<file path="src/rtl/keypad_scan.sv">
// keypad_scan: 4x3 matrix keypad scanner with 2-flop row synchroniser, frame debounce and one-hot key strobe.
// Define KEYPAD_REPEAT_EN to re-strobe valid every REPEAT_FRAMES frames while a key stays held.
module keypad_scan #(
  parameter int unsigned SCAN_DIV      = 5000,
  parameter int unsigned DEBOUNCE_CNT  = 4,
  parameter int unsigned REPEAT_FRAMES = 100
) (
  input  logic        clk,
  input  logic        rst,
  input  logic [3:0]  key_row,
  output logic [2:0]  key_col,
  output logic [11:0] scan_data,
  output logic        valid,
  output logic        key_held
);
  localparam int unsigned DIV_W = 16;
  localparam int unsigned DEB_W = $clog2(DEBOUNCE_CNT + 1);
  localparam int unsigned REP_W = 8;
  localparam int unsigned KEY_W = 12;

`ifdef KEYPAD_REPEAT_EN
  localparam bit REPEAT_ON = 1'b1;
`else
  localparam bit REPEAT_ON = 1'b0;
`endif

  typedef enum logic [1:0] {IDLE, ACCEPT, HELD} state_t;

  logic [3:0]       row_meta, row_sync;
  logic [DIV_W-1:0] div;
  logic             sample_c, frame_end_c;
  logic [KEY_W-1:0] col_bits_c, col_mask_c, frame_c;
  logic [KEY_W-1:0] raw, prev_frame;
  logic [DEB_W-1:0] stable_cnt;
  logic             frame_done;
  logic             stable_c, single_c;
  logic [REP_W-1:0] rep_cnt, rep_cnt_n;
  state_t           state, state_n;
  logic [KEY_W-1:0] scan_data_n;
  logic             valid_n, key_held_n;

  // Two-flop synchroniser for the asynchronous row returns
  always_ff @(posedge clk or negedge rst) begin
    if (!rst) begin
      row_meta <= '0;
      row_sync <= '0;
    end else begin
      row_meta <= key_row;
      row_sync <= row_meta;
    end
  end

  assign sample_c    = (div == DIV_W'(SCAN_DIV - 1));
  assign frame_end_c = sample_c && key_col[2];

  // Dwell counter and one-hot column rotation
  always_ff @(posedge clk or negedge rst) begin
    if (!rst) begin
      div     <= '0;
      key_col <= 3'b001;
    end else if (sample_c) begin
      div     <= '0;
      key_col <= {key_col[1:0], key_col[2]};
    end else begin
      div     <= div + DIV_W'(1);
    end
  end

  // Map the driven column's rows onto key-code bit positions
  always_comb begin
    col_bits_c = '0;
    col_mask_c = '0;
    if (key_col[0]) begin
      col_mask_c     = 12'h449;
      col_bits_c[0]  = row_sync[0];
      col_bits_c[3]  = row_sync[1];
      col_bits_c[6]  = row_sync[2];
      col_bits_c[10] = row_sync[3];
    end else if (key_col[1]) begin
      col_mask_c     = 12'h292;
      col_bits_c[1]  = row_sync[0];
      col_bits_c[4]  = row_sync[1];
      col_bits_c[7]  = row_sync[2];
      col_bits_c[9]  = row_sync[3];
    end else if (key_col[2]) begin
      col_mask_c     = 12'h924;
      col_bits_c[2]  = row_sync[0];
      col_bits_c[5]  = row_sync[1];
      col_bits_c[8]  = row_sync[2];
      col_bits_c[11] = row_sync[3];
    end
  end

  assign frame_c = (raw & ~col_mask_c) | col_bits_c;

  // Snapshot assembly and frame-to-frame stability count
  always_ff @(posedge clk or negedge rst) begin
    if (!rst) begin
      raw        <= '0;
      prev_frame <= '0;
      stable_cnt <= '0;
      frame_done <= 1'b0;
    end else begin
      frame_done <= frame_end_c;
      if (sample_c) raw <= frame_c;
      if (frame_end_c) begin
        if (frame_c == prev_frame) begin
          if (stable_cnt != DEB_W'(DEBOUNCE_CNT)) stable_cnt <= stable_cnt + DEB_W'(1);
        end else begin
          stable_cnt <= DEB_W'(1);
          prev_frame <= frame_c;
        end
      end
    end
  end

  assign stable_c = frame_done && (stable_cnt == DEB_W'(DEBOUNCE_CNT));
  assign single_c = (prev_frame != '0) && ((prev_frame & (prev_frame - KEY_W'(1))) == '0);

  always_ff @(posedge clk or negedge rst) begin
    if (!rst) begin
      state     <= IDLE;
      scan_data <= '0;
      valid     <= 1'b0;
      key_held  <= 1'b0;
      rep_cnt   <= '0;
    end else begin
      state     <= state_n;
      scan_data <= scan_data_n;
      valid     <= valid_n;
      key_held  <= key_held_n;
      rep_cnt   <= rep_cnt_n;
    end
  end

  // Next-state and registered-output decode; decisions only on the cycle after a frame completes
  always_comb begin
    state_n     = state;
    scan_data_n = scan_data;
    valid_n     = 1'b0;
    rep_cnt_n   = '0;
    unique case (state)
      IDLE: begin
        if (stable_c && single_c) begin
          state_n     = ACCEPT;
          scan_data_n = prev_frame;
          valid_n     = 1'b1;
        end
      end
      ACCEPT: state_n = HELD;
      HELD: begin
        rep_cnt_n = rep_cnt;
        if (stable_c && (prev_frame == '0)) begin
          state_n   = IDLE;
          rep_cnt_n = '0;
        end else if (REPEAT_ON && frame_done) begin
          if (prev_frame != scan_data) begin
            rep_cnt_n = '0;
          end else if (rep_cnt == REP_W'(REPEAT_FRAMES - 1)) begin
            rep_cnt_n = '0;
            valid_n   = 1'b1;
          end else begin
            rep_cnt_n = rep_cnt + REP_W'(1);
          end
        end
      end
      default: state_n = IDLE;
    endcase
    key_held_n = (state_n == HELD);
  end

endmodule

</file>
<file path="config.mk">
export PLATFORM = asap7
export DESIGN_NAME = keypad_scan
export DESIGN_NICKNAME = d
export VERILOG_FILES = /design/src/rtl/keypad_scan.sv
export SDC_FILE = /design/constraint.sdc
export NUM_CORES = 1
export LEC_CHECK = 0
export BUFFER_PORTS_ARGS = -buffer_cell BUFx4_ASAP7_75t_R
export CORE_MARGIN = 1.2
export CORE_UTILIZATION = 39
export CORNER = TC
export CTS_CLUSTER_DIAMETER = 50
export CTS_CLUSTER_SIZE = 25
export DETAILED_ROUTE_END_ITERATION = 7
export HOLD_SLACK_MARGIN = 3.0
export PLACE_DENSITY_LB_ADDON = 0.2
export SYNTH_ARGS = -nofsm -noshare
export SYNTH_HDL_FRONTEND = slang
export SYNTH_SLANG_ARGS = --single-unit
</file>
<file path="constraint.sdc">
# times in ps, capacitances in fF
create_clock -name clk -period 939 [get_ports clk]
set_input_delay 46.95 -clock clk [delete_from_list [all_inputs] [get_ports clk]]
set_output_delay 46.95 -clock clk [all_outputs]
set_load 3 [all_outputs]
</file>
==> Implementation_results.wiki, run 1 <==
{| class="wikitable"
! Metric !! Value
|-
| Dpl hpwl || 708 um
|-
| Top fanout value on the critical path || 19
|-
| I/O pins || 23
|-
| Antenna cells || 0
|-
| Layout cell share with drive strength beyond 1 || a little over a quarter
|-
| Post-route minimum period || 523 ps
|-
| Arrival time worst endpoint || 568 ps
|-
| Fraction of the cycle the final worst path needs || 55.7%
|-
| Residual DRC || 0
|-
| Top area cells in the synthesized netlist || DFFASRHQNx1_ASAP7_75t_R (48%), OA21x2_ASAP7_75t_R (5.8%), NAND2x1_ASAP7_75t_R (4.5%)
|-
| Post-CTS clock slew at the launch and capture registers of the worst setup and hold paths || approximately 21 ps
|-
| Synth-to-layout area growth || 15.6%
|-
| Placeable core region || 137 um2
|-
| Seq cells post-synth || 69
|-
| Antenna viol nets, final || 0
|-
| Vias in the first global route || 3140
|-
| Root buffer selected by CTS || BUFx4_ASAP7_75t_R
|-
| Setup bufs post-CTS || 0
|-
| Most area-hungry cell type in the Yosys netlist || DFFASRHQNx1_ASAP7_75t_R
|-
| Via-to-Cell Ratio || around 6.5
|-
| Height of the die || about 14 um
|-
| Synth top area share || between 40% and 50%
|-
| Post-synth ARST share || 100%
|-
| Max transition margin || 37.8%
|-
| Worst endpoint required time || between 900 and 1000 ps
|-
| Aggregate negative setup slack || 0 ps
|-
| Max Fclk || between 1500 and 2000 MHz
|-
| Maximum level of the CTS H-tree || 3
|-
| Slew Viols, Final || 0
|-
| Worst clock skew || just over 4 ps
|-
| WL/cell || 1.78 um
|-
| Hold Fails Final Rpt || 0
|-
| Combined global-route utilization of all metal layers || around 6.3%
|-
| DR pass1 iterations || 3
|-
| Gp weighted congestion || about 0.58
|-
| Clock tree from TritonCTS || done
|-
| Die outline width || 14.2 um
|-
| WS Path Type || reg2reg
|-
| Worst slew pin tran || a little under 200 ps
|-
| Cells resized by post-CTS repair || 0
|-
| Run status || finished, final reports clean
|-
| Total Die Area || around 200 um2
|-
| Seq/Total Area, Yosys || a little under half
|-
| Cts-stage hold buffer count || 4
|-
| Pin count of the biggest net entering global routing || 70
|-
| Worst Setup End Kind || register
|-
| Post-DP Area || roughly 61 um2
|-
| Worst Hold Class || in2async
|-
| Setup-violating endpoint count in the final report || 0
|-
| Element type at the critical path start || register
|-
| Wire length of the first global-routing pass || between 1.5 and 2 mm
|-
| Average size of a mapped cell || around 0.15 um2
|-
| Row count || 43
|-
| Area of the mapped netlist || approximately 55 um2
|-
| Cell variety after synth || 33
|-
| Peak supply drop || approximately 0.00057 V
|-
| Number of buffers added by the clock tree synthesis step || 9
|-
| Static leakage || roughly 51 nW
|-
| Power density over the cells || between 1500 and 2000 nW/um2
|-
| Finished layout cell area || about 63 um2
|-
| Ys flop type || DFFASRHQNx1_ASAP7_75t_R
|-
| Port buffer count || 22
|-
| Violation count after the first detailed-route iteration || between 80 and 90
|-
| Number of clock sinks seen by CTS || 69
|-
| Later-pin clock latency in the skew report || 63 ps
|-
| Post-Syn Instances || ~370
|-
| Clock Tree Buf Depth || 2
|-
| Via count || between 3000 and 4000
|-
| Total Nets Final || around 460
|-
| Final standard cell utilization of the core || between 40% and 50%
|-
| WHS || around 3.1 ps
|-
| Max cap viols || 0
|-
| Starting Density || approximately two fifths
|-
| Commonest cells in the synthesized netlist || DFFASRHQNx1_ASAP7_75t_R (69), INVx1_ASAP7_75t_R (46), OA21x2_ASAP7_75t_R (31)
|-
| Most instantiated library cell after synthesis || DFFASRHQNx1_ASAP7_75t_R
|-
| Final routed wirelength across all metal layers || 970 um
|-
| Aggregate global routing overflow || 0
|-
| Unrepaired setup endpoints after global routing || false
|-
| Synthesis Warnings || 1
|}
==> power by group <==
group          switching, W  internal (W)  leakage (nW)    total, W
Clock             0.0000280     0.0000343          2.23   0.0000623
Combinational    0.00000422   0.000000997          38.8  0.00000526
Sequential      0.000000586     0.0000508          10.2   0.0000513
==> stage by stage <==
step / worst slack, ps / total power [W] / cells
final: 416 / 0.000119 / 545
after global routing: 398 / 0.000124 / 545
after CTS: 419 / 0.000120 / 542
after detailed placement: 418 / 0.0000576 / 523
after global placement: 429 / 0.0000576 / 523
after floorplan: 552 / 0.0000552 / 434
==> worst paths after layout <==
kind	start	cells after the start	end	slack, ps
setup reg to reg	key_col[0]$_DFFE_PN1P_	7	stable_cnt[2]$_DFFE_PN0P_	416
hold reg to reg	row_meta[2]$_DFF_PN0_	1	row_sync[2]$_DFF_PN0_	45
min in group clk	key_row[0]	2	row_meta[0]$_DFF_PN0_	8
hold / removal	rst	1	scan_data[10]$_DFFE_PN0P_	3
setup / recovery	key_col[0]$_DFFE_PN1P_	7	stable_cnt[2]$_DFFE_PN0P_	416
max in group asynchronous	rst	1	key_col[0]$_DFFE_PN1P_	829
==> cells by family (layout without fill, tap and decap cells) <==
family	Yosys count	count (layout)	share of synthesized area [%]
buf+inv	67	92	6.68
flops	69	69	48.0
other cells	1	69	0.0802
xor+xnor	15	15	4.41
compound gates	101	101	21.6
simple gates	113	113	19.3
==> worst max-delay path, cell delays in order (launching register included) <==
cell and delay [ps]:
DFFASRHQNx1_ASAP7_75t_R 119, INVx3_ASAP7_75t_R 44, OR3x1_ASAP7_75t_R 63, AO32x1_ASAP7_75t_R 42, OR4x1_ASAP7_75t_R 42, NOR3x1_ASAP7_75t_R 65
AO21x1_ASAP7_75t_R 85, AND3x1_ASAP7_75t_R 43
==> layer usage <==
metal / track usage [%] / vias up / routed length [um]
M1: - / 1358 / -
M2: 14.6 / 2022 / 398
M3: 12.0 / 142 / 481
M4: 2.20 / 23 / 68
M5: 1.92 / 2 / 20
M6: 0 / 0 / 1
M7: 0 / - / 0
==> registers in the layout, indices dropped and copies added, names as in the netlist <==
name and cells:
div 16, prev_frame 12, raw 12, scan_data 12
row_meta 4, row_sync 4, key_col 3, stable_cnt 3
frame_done 1, key_held 1, valid 1
==> layout make-up <==
| cell class | count | area [um2] |
|---|---|---|
| tap | 86 | 2.51 |
| inverter | 48 | 2.14 |
| clock buffer | 15 | 1.79 |
| fill | 719 | 73.6 |
| timing repair buffer | 29 | 2.76 |
| tie | 69 | 3.02 |
| sequential | 69 | 26.2 |
| multi-input combinational | 229 | 24.7 |
==> layout by cell type, fill, tap and decap left out, drive strengths merged, types with 3 or more instances in the layout <==
cell type  count
AND2          20
AND3          14
AND4          17
AO21          15
AOI21         20
AOI211        13
BUF           44
DFFASRHQN     69
INV           48
NAND2         28
NOR2           3
OA21          31
OA211          7
OAI21         10
OR2            4
OR3           16
OR4            5
TIEHI         69
XNOR2          9
XOR2           6
Power figures use the tool's default switching activity.
==> run 2: changes to the inputs <==
==> constraint.sdc (replaced) <==
# times in ps, capacitances in fF
create_clock -name clk -period 515 [get_ports clk]
set_input_delay 25.75 -clock clk [delete_from_list [all_inputs] [get_ports clk]]
set_output_delay 25.75 -clock clk [all_outputs]
set_load 3 [all_outputs]
==> run 2 against run 1 <==
Effect of this change:
- critical path depth unchanged
- worst setup slack got worse by 310 ps
- via count increased by 1.9%
- routed wire length unchanged
- die area unchanged
- combinational power increased by 96%
- global-route usage increased by 0.074 points
- non-clock buffer count increased by 12
- sequential cell count unchanged
- largest power group unchanged
==> Implementation_results.wiki, run 2 (synthesis gave the netlist of run 1 again) <==
{| class="wikitable"
! Metric !! Value
|-
| Power density over the cells || 3620 nW/um2 (+92%)
|-
| M4 WL || 54 um (-21%)
|-
| Aggregate global routing overflow || 0 (unchanged)
|-
| Worst clock skew || 3.80 ps (-0.332 ps)
|-
| Later-pin clock latency in the skew report || 63 ps (about the same)
|-
| Total Die Area || 202 um2 (unchanged)
|-
| Element type at the critical path start || register
|-
| Via count || 3616 (+1.9%)
|-
| M3 routed WL || 480 um (-0.21%)
|-
| Top fanout value on the critical path || 7 (-12)
|-
| Violation count after the first detailed-route iteration || 82 (-1.2%)
|-
| Port buffer count || 22 (unchanged)
|-
| Crit path buf inv count || 0 (-1)
|-
| Unrepaired setup endpoints after global routing || false
|-
| Setup-violating endpoint count in the final report || 0 (unchanged)
|-
| Synth-to-layout area growth || 18.0%
|-
| Via-to-Cell Ratio || 6.48 (-0.43%)
|-
| Die outline width || 14.2 um (unchanged)
|-
| Slew Viols, Final || 0 (unchanged)
|-
| Worst Setup End Kind || register
|-
| DR pass1 iterations || 4 (+1)
|-
| Clock Tree Buf Depth || 2 (unchanged)
|-
| Gp weighted congestion || 0.581 (+0.17%)
|-
| Cell class contributing the biggest share of worst-path delay || simple AND/OR/NAND/NOR gates
|-
| Static leakage || 53.2 nW (+4.0%)
|-
| Worst slew pin tran || 182 ps (-16.9 ps)
|-
| Root buffer selected by CTS || BUFx4_ASAP7_75t_R
|-
| Row count || 43 (unchanged)
|-
| Wire length of the first global-routing pass || 1.60 mm (+2.1%)
|-
| I/O pins || 23 (unchanged)
|-
| Post-place setup slack || 113 ps (-306 ps)
|-
| Routing usage on M4 || 1.98% (-0.22 points)
|-
| Max Fclk || 2460 MHz (+29%)
|-
| Max transition margin || 43.1% (+5.3 points)
|-
| Busiest metal layer after global routing || M2
|-
| Hold Fails Final Rpt || 0 (unchanged)
|-
| Fraction of the cycle the final worst path needs || 78.9% (+23 points)
|-
| Total Nets Final || 473 (+2.6%)
|-
| Final worst setup slack || 109 ps (-308 ps)
|-
| Number of clock sinks seen by CTS || 69 (unchanged)
|-
| Placeable core region || 137 um2 (unchanged)
|-
| Clock tree from TritonCTS || done
|-
| Finished layout cell area || 64.3 um2 (+2.0%)
|-
| Antenna cells || 0 (unchanged)
|-
| Layout cell share with drive strength beyond 1 || 29.4% (+2.0 points)
|-
| Vias in the first global route || 3199 (+1.9%)
|-
| Largest register FFs || 16 (unchanged)
|-
| Final routed wirelength across all metal layers || 970 um (unchanged)
|-
| Peak supply drop || 0.00131 V (+130%)
|-
| Most frequent cells in the layout || DFFASRHQNx1_ASAP7_75t_R (69), TIEHIx1_ASAP7_75t_R (69), INVx1_ASAP7_75t_R (46), OA21x2_ASAP7_75t_R (31), BUFx4_ASAP7_75t_R (31)
|-
| Antenna viol nets, final || 0 (unchanged)
|-
| Filler cell count || 712 (-0.97%)
|-
| Worst Hold Class || in2async
|-
| Post-DP Area || 61.2 um2 (+0.72%)
|-
| Critical path, cell by cell || OR3x1 > OR3x1 > OR3x2 > OR3x1 > OR3x1 > OR3x1 > XOR2x2
|-
| Setup bufs post-CTS || 0 (unchanged)
|-
| M3 Resource Use GR || 12.4% (+0.39 points)
|-
| Cells resized by post-CTS repair || 0 (unchanged)
|-
| Crit path depth || 7 (unchanged)
|-
| Number of buffers added by the clock tree synthesis step || 9 (unchanged)
|-
| Height of the die || 14.2 um (unchanged)
|-
| Dpl hpwl || 712 um (+0.45%)
|-
| WS Path Type || reg2reg
|-
| GR Util M2 || 14.4% (-0.25 points)
|-
| Run status || finished, final reports clean
|-
| Post-route minimum period || 406 ps (-116 ps)
|-
| Cell type with the highest occurrence count on the critical path || OR3x1_ASAP7_75t_R
|-
| Delay contributed by the slowest stage of the critical path || 75 ps (-44 ps)
|-
| Pin count of the biggest net entering global routing || 70 (unchanged)
|-
| WL/cell || 1.74 um (-2.3%)
|-
| Routed length on M2 || 405 um (+1.8%)
|-
| Starting Density || 39.9% (unchanged)
|-
| Residual DRC || 0 (unchanged)
|-
| Aggregate negative setup slack || 0 ps (unchanged)
|-
| Max cap viols || 0 (unchanged)
|-
| Slowest stage cell, crit path || DFFASRHQNx1_ASAP7_75t_R
|-
| WHS || 16.0 ps (+12.9 ps)
|-
| Number of cells traversed by the worst register-to-register path || 7 (unchanged)
|-
| Worst endpoint required time || 561 ps (-423 ps)
|-
| Register with the most flip-flops || div
|-
| Arrival time worst endpoint || 453 ps (-116 ps)
|-
| Maximum level of the CTS H-tree || 3 (unchanged)
|-
| Post-CTS clock slew at the launch and capture registers of the worst setup and hold paths || 22 ps (about the same)
|-
| Combined global-route utilization of all metal layers || 6.34% (+0.074 points)
|}
==> run 2: changes by cell type in the layout (fill, tap and decap cells not counted), sizes merged <==
cell	previous run	this run
BUF	44	56
INV	48	49
==> run 2: path summary, 6_finish.rpt <==
path                       slack, ps                   from                         to
min in group clk                  19             key_row[2]      row_meta[2]$_DFF_PN0_
max                              109       div[0]$_DFF_PN0_          div[15]$_DFF_PN0_
min                               16                    rst  scan_data[10]$_DFFE_PN0P_
min reg2reg                       46  row_meta[2]$_DFF_PN0_      row_sync[2]$_DFF_PN0_
max in group asynchronous        413                    rst     key_col[0]$_DFFE_PN1P_
max reg2reg                      109       div[0]$_DFF_PN0_          div[15]$_DFF_PN0_
==> run 2: cell type report <==
class	count	area (um2)	area share, %
tie cells	69	3.02	4.69
multi-input cells	229	24.7	38.4
clock inverters	1	0.0875	0.136
flip-flops and latches	69	26.2	40.7
clock buffers	15	2.03	3.15
repair buffers	41	3.70	5.76
well taps	86	2.51	3.90
inverters	48	2.14	3.33
==> run 2: layer usage <==
layer  vias up  share of wire (%)
M4          26                5.6
M6           0                  0
M1        1383                  -
M2        2061                 42
M7           -                  0
M3         146                 49
M5           0                3.1
==> run 2: per-stage QoR <==
stage | util, % | power [W] | instances
global route | 47.1 | 0.000243 | 558
floorplan | - | 0.000101 | 434
global placement | 44.8 | 0.000105 | 528
finish | 47.1 | 0.000233 | 558
CTS | 47.0 | 0.000235 | 557
detailed placement | 44.8 | 0.000105 | 528
==> run 2: worst register-to-register path, stage delays in order, from the launching register on <==
cell and delay [ps]:
DFFASRHQNx1_ASAP7_75t_R 75, OR3x1_ASAP7_75t_R 56, OR3x1_ASAP7_75t_R 48, OR3x2_ASAP7_75t_R 51
OR3x1_ASAP7_75t_R 44, OR3x1_ASAP7_75t_R 44, OR3x1_ASAP7_75t_R 37, XOR2x2_ASAP7_75t_R 35
==> run 2: power by group <==
part           internal [W]  switching [W]
clock network     0.0000741      0.0000546
logic            0.00000249     0.00000781
registers         0.0000924     0.00000113
total              0.000169      0.0000635
==> run 2: timing repair <==
action | 4_1_cts | 5_1_grt
endpoints found under the setup margin | 0 | 0
hold endpoints to repair | 72 | 3
hold buffers | 13 | 1
==> run 3: changes to the inputs <==
==> constraint.sdc (replaced) <==
# times in ps, capacitances in fF
create_clock -name clk -period 350 [get_ports clk]
set_input_delay 17.5 -clock clk [delete_from_list [all_inputs] [get_ports clk]]
set_output_delay 17.5 -clock clk [all_outputs]
set_load 3 [all_outputs]
==> run 3 against run 2 <==
Effect of this change:
- global-route usage increased by 0.47 points
- final area increased by 6.0%
- worst hold slack got worse by 4.1 ps
- die area unchanged
- critical path type unchanged
==> Implementation_results.wiki, run 3 (synthesis gave the netlist of run 1 again) <==
{| class="wikitable"
! Metric !! Value
|-
| Post-route minimum period || 350 ps (-56.5 ps)
|-
| Starting Density || 39.9% (unchanged)
|-
| Clock network fraction of total power || 50.1% (-5.2 points)
|-
| Max cap viols || 0 (unchanged)
|-
| Aggregate negative setup slack || 0 ps (unchanged)
|-
| Final standard cell utilization of the core || 49.9% (+2.8 points)
|-
| Hold Fails Final Rpt || 0 (unchanged)
|-
| Via count || 3792 (+4.9%)
|-
| Critical path, cell by cell || INVx3 > BUFx6f > OA211x2 > OR5x1 > OR4x1 > NOR3x1 > BUFx6f > AO21x2 > BUFx6f > AOI21x1
|-
| Logic gate share of total power || 5.6% (+1.2 points)
|-
| Clock Tree Buf Depth || 2 (unchanged)
|-
| Antenna cells || 0 (unchanged)
|-
| Port buffer count || 22 (unchanged)
|-
| Register with the most flip-flops || div
|-
| Worst slew pin tran || 186 ps (+4.45 ps)
|-
| Post-CTS clock slew at the launch and capture registers of the worst setup and hold paths || 21 ps (about the same)
|-
| Slew Viols, Final || 0 (unchanged)
|-
| Most frequent cells in the layout || DFFASRHQNx1_ASAP7_75t_R (69), TIEHIx1_ASAP7_75t_R (69), INVx1_ASAP7_75t_R (46), BUFx3_ASAP7_75t_R (40)
|-
| Number of clock sinks seen by CTS || 69 (unchanged)
|-
| Run status || finished, final reports clean
|-
| Fraction of the cycle the final worst path needs || 99.9% (+21 points)
|-
| Top fanout value on the critical path || 12 (+5)
|-
| Later-pin clock latency in the skew report || 63 ps (about the same)
|-
| Dpl hpwl || 781 um (+9.7%)
|-
| Synth-to-layout area growth || 25.0%
|-
| Peak supply drop || 0.00182 V (+39%)
|-
| Antenna viol nets, final || 0 (unchanged)
|-
| Largest register FFs || 16 (unchanged)
|-
| Worst clock skew || 4.18 ps (+0.380 ps)
|-
| Height of the die || 14.2 um (unchanged)
|-
| Aggregate global routing overflow || 0 (unchanged)
|-
| Placeable core region || 137 um2 (unchanged)
|-
| Sw Ratio || 29.3% (+2.0 points)
|-
| Max Fclk || 2860 MHz (+16%)
|-
| Element type at the critical path start || register
|-
| WL/cell || 1.75 um (+0.79%)
|-
| Wire length of the first global-routing pass || 1.71 mm (+6.4%)
|-
| Number of buffers added by the clock tree synthesis step || 9 (unchanged)
|-
| Static leakage || 62.7 nW (+18%)
|-
| Maximum level of the CTS H-tree || 3 (unchanged)
|-
| Gp weighted congestion || 0.555 (-4.4%)
|-
| Power density over the cells || 4550 nW/um2 (+26%)
|-
| WS Path Type || reg2reg
|-
| Cell type with the highest occurrence count on the critical path || BUFx6f_ASAP7_75t_R
|-
| Worst Hold Class || in2reg
|-
| Row count || 43 (unchanged)
|-
| Setup-violating endpoint count in the final report || 0 (unchanged)
|-
| I/O pins || 23 (unchanged)
|-
| Violation count after the first detailed-route iteration || 59 (-28%)
|-
| Residual DRC || 0 (unchanged)
|-
| Vias in the first global route || 3535 (+11%)
|-
| Max transition margin || 41.7% (-1.4 points)
|-
| Unrepaired setup endpoints after global routing || true
|-
| Root buffer selected by CTS || BUFx4_ASAP7_75t_R
|-
| Final routed wirelength across all metal layers || 1.05 mm (+8.6%)
|-
| Worst Setup End Kind || register
|-
| Via-to-Cell Ratio || 6.31 (-2.6%)
|-
| Total Die Area || 202 um2 (unchanged)
|-
| Share of power burned in registers || 44.3% (+4.1 points)
|-
| Die outline width || 14.2 um (unchanged)
|-
| Internal power of the cells || 0.000220 W (+30%)
|-
| Worst endpoint required time || 405 ps (-157 ps)
|-
| Layout cell share with drive strength beyond 1 || 35.5% (+6.1 points)
|-
| DR pass1 iterations || 4 (unchanged)
|-
| Psw || 0.0000909 W (+43%)
|-
| Arrival time worst endpoint || 404 ps (-48 ps)
|-
| Combined global-route utilization of all metal layers || 6.82% (+0.47 points)
|-
| Finished layout cell area || 68.2 um2 (+6.0%)
|-
| Clock tree from TritonCTS || done
|-
| WHS || 11.9 ps (-4.12 ps)
|-
| Pin count of the biggest net entering global routing || 42 (-40%)
|-
| Delay contributed by the slowest stage of the critical path || 71 ps (-4 ps)
|-
| Total Nets Final || 518 (+9.5%)
|-
| Slowest stage cell, crit path || DFFASRHQNx1_ASAP7_75t_R
|-
| Post-DP Area || 64.5 um2 (+5.3%)
|}
-- run 3: cell count changes in the layout (fill, tap and decap cells not counted), sizes merged --
cell	previous run	this run
BUF	56	99
-- run 3: power groups by stage --
stage	Sequential, W	Combinational, W	Clock (W)
floorplan	0.000141	0.00000690	0
global placement	0.000142	0.0000139	0
detailed placement	0.000142	0.0000139	0
CTS	0.000138	0.0000172	0.000158
global route	0.000138	0.0000188	0.000166
finish	0.000138	0.0000175	0.000155
-- run 3: layout make-up --
| type | count | area [um2] |
|---|---|---|
| Clock buffer | 13 | 1.52 |
| Clock inverter | 1 | 0.0729 |
| Fill cell | 686 | 68.5 |
| Inverter | 48 | 2.16 |
| Multi-Input combinational cell | 229 | 24.8 |
| Sequential cell | 69 | 26.2 |
| Tap cell | 86 | 2.51 |
| Tie cell | 69 | 3.02 |
| Timing Repair Buffer | 86 | 8.00 |
-- run 3: final timing paths --
| check | from | endpoint | slack, ps | depth (start not counted) |
|---|---|---|---|---|
| max in group asynchronous | rst | div[2]$_DFF_PN0_ | 248 | 5 |
| max reg2reg | key_col[0]$_DFFE_PN1P_ | prev_frame[2]$_DFFE_PN0P_ | 0.3 | 10 |
| min in group asynchronous | rst | key_col[0]$_DFFE_PN1P_ | 19 | 5 |
| min | key_row[2] | row_meta[2]$_DFF_PN0_ | 12 | 4 |
| min reg2reg | row_meta[1]$_DFF_PN0_ | row_sync[1]$_DFF_PN0_ | 44 | 1 |
| max | key_col[0]$_DFFE_PN1P_ | prev_frame[2]$_DFFE_PN0P_ | 0.3 | 10 |
-- run 3: what timing repair did --
action | in CTS | in global routing
cloned | 0 | 1
pin swaps | 0 | 1
endpoints found under the hold margin | 46 | 0
gates resized for setup | 0 | 2
endpoints found under the setup margin | 6 | 16
setup buffers | 3 | 5
hold buffers | 17 | 0
-- run 3: metal layers --
metal / track usage, % / vias to the layer above / wire (um)
M7: 0 / - / 0
M6: 0 / 0 / 0
M5: 2.51 / 0 / 27
M4: 1.74 / 25 / 55
M3: 14.2 / 138 / 547
M2: 14.9 / 2158 / 422
M1: - / 1471 / -
-- run 3: worst max-delay path, delay by kind of cell, from the launching register on --
kind / cells / cell delay (ps)
buf+inv: 4 / 85
simple gates: 3 / 111
compound gates: 3 / 68
flops: 1 / 71
-- run 3: per-stage QoR --
stage | power (W) | instances | setup WS (ps)
2_1_floorplan | 0.000148 | 434 | -31.7
3_3_place_gp | 0.000156 | 561 | 4.93
3_5_place_dp | 0.000156 | 561 | 1.10
4_1_cts | 0.000313 | 595 | 0.611
5_1_grt | 0.000322 | 601 | -8.82
6_report | 0.000311 | 601 | 0.319
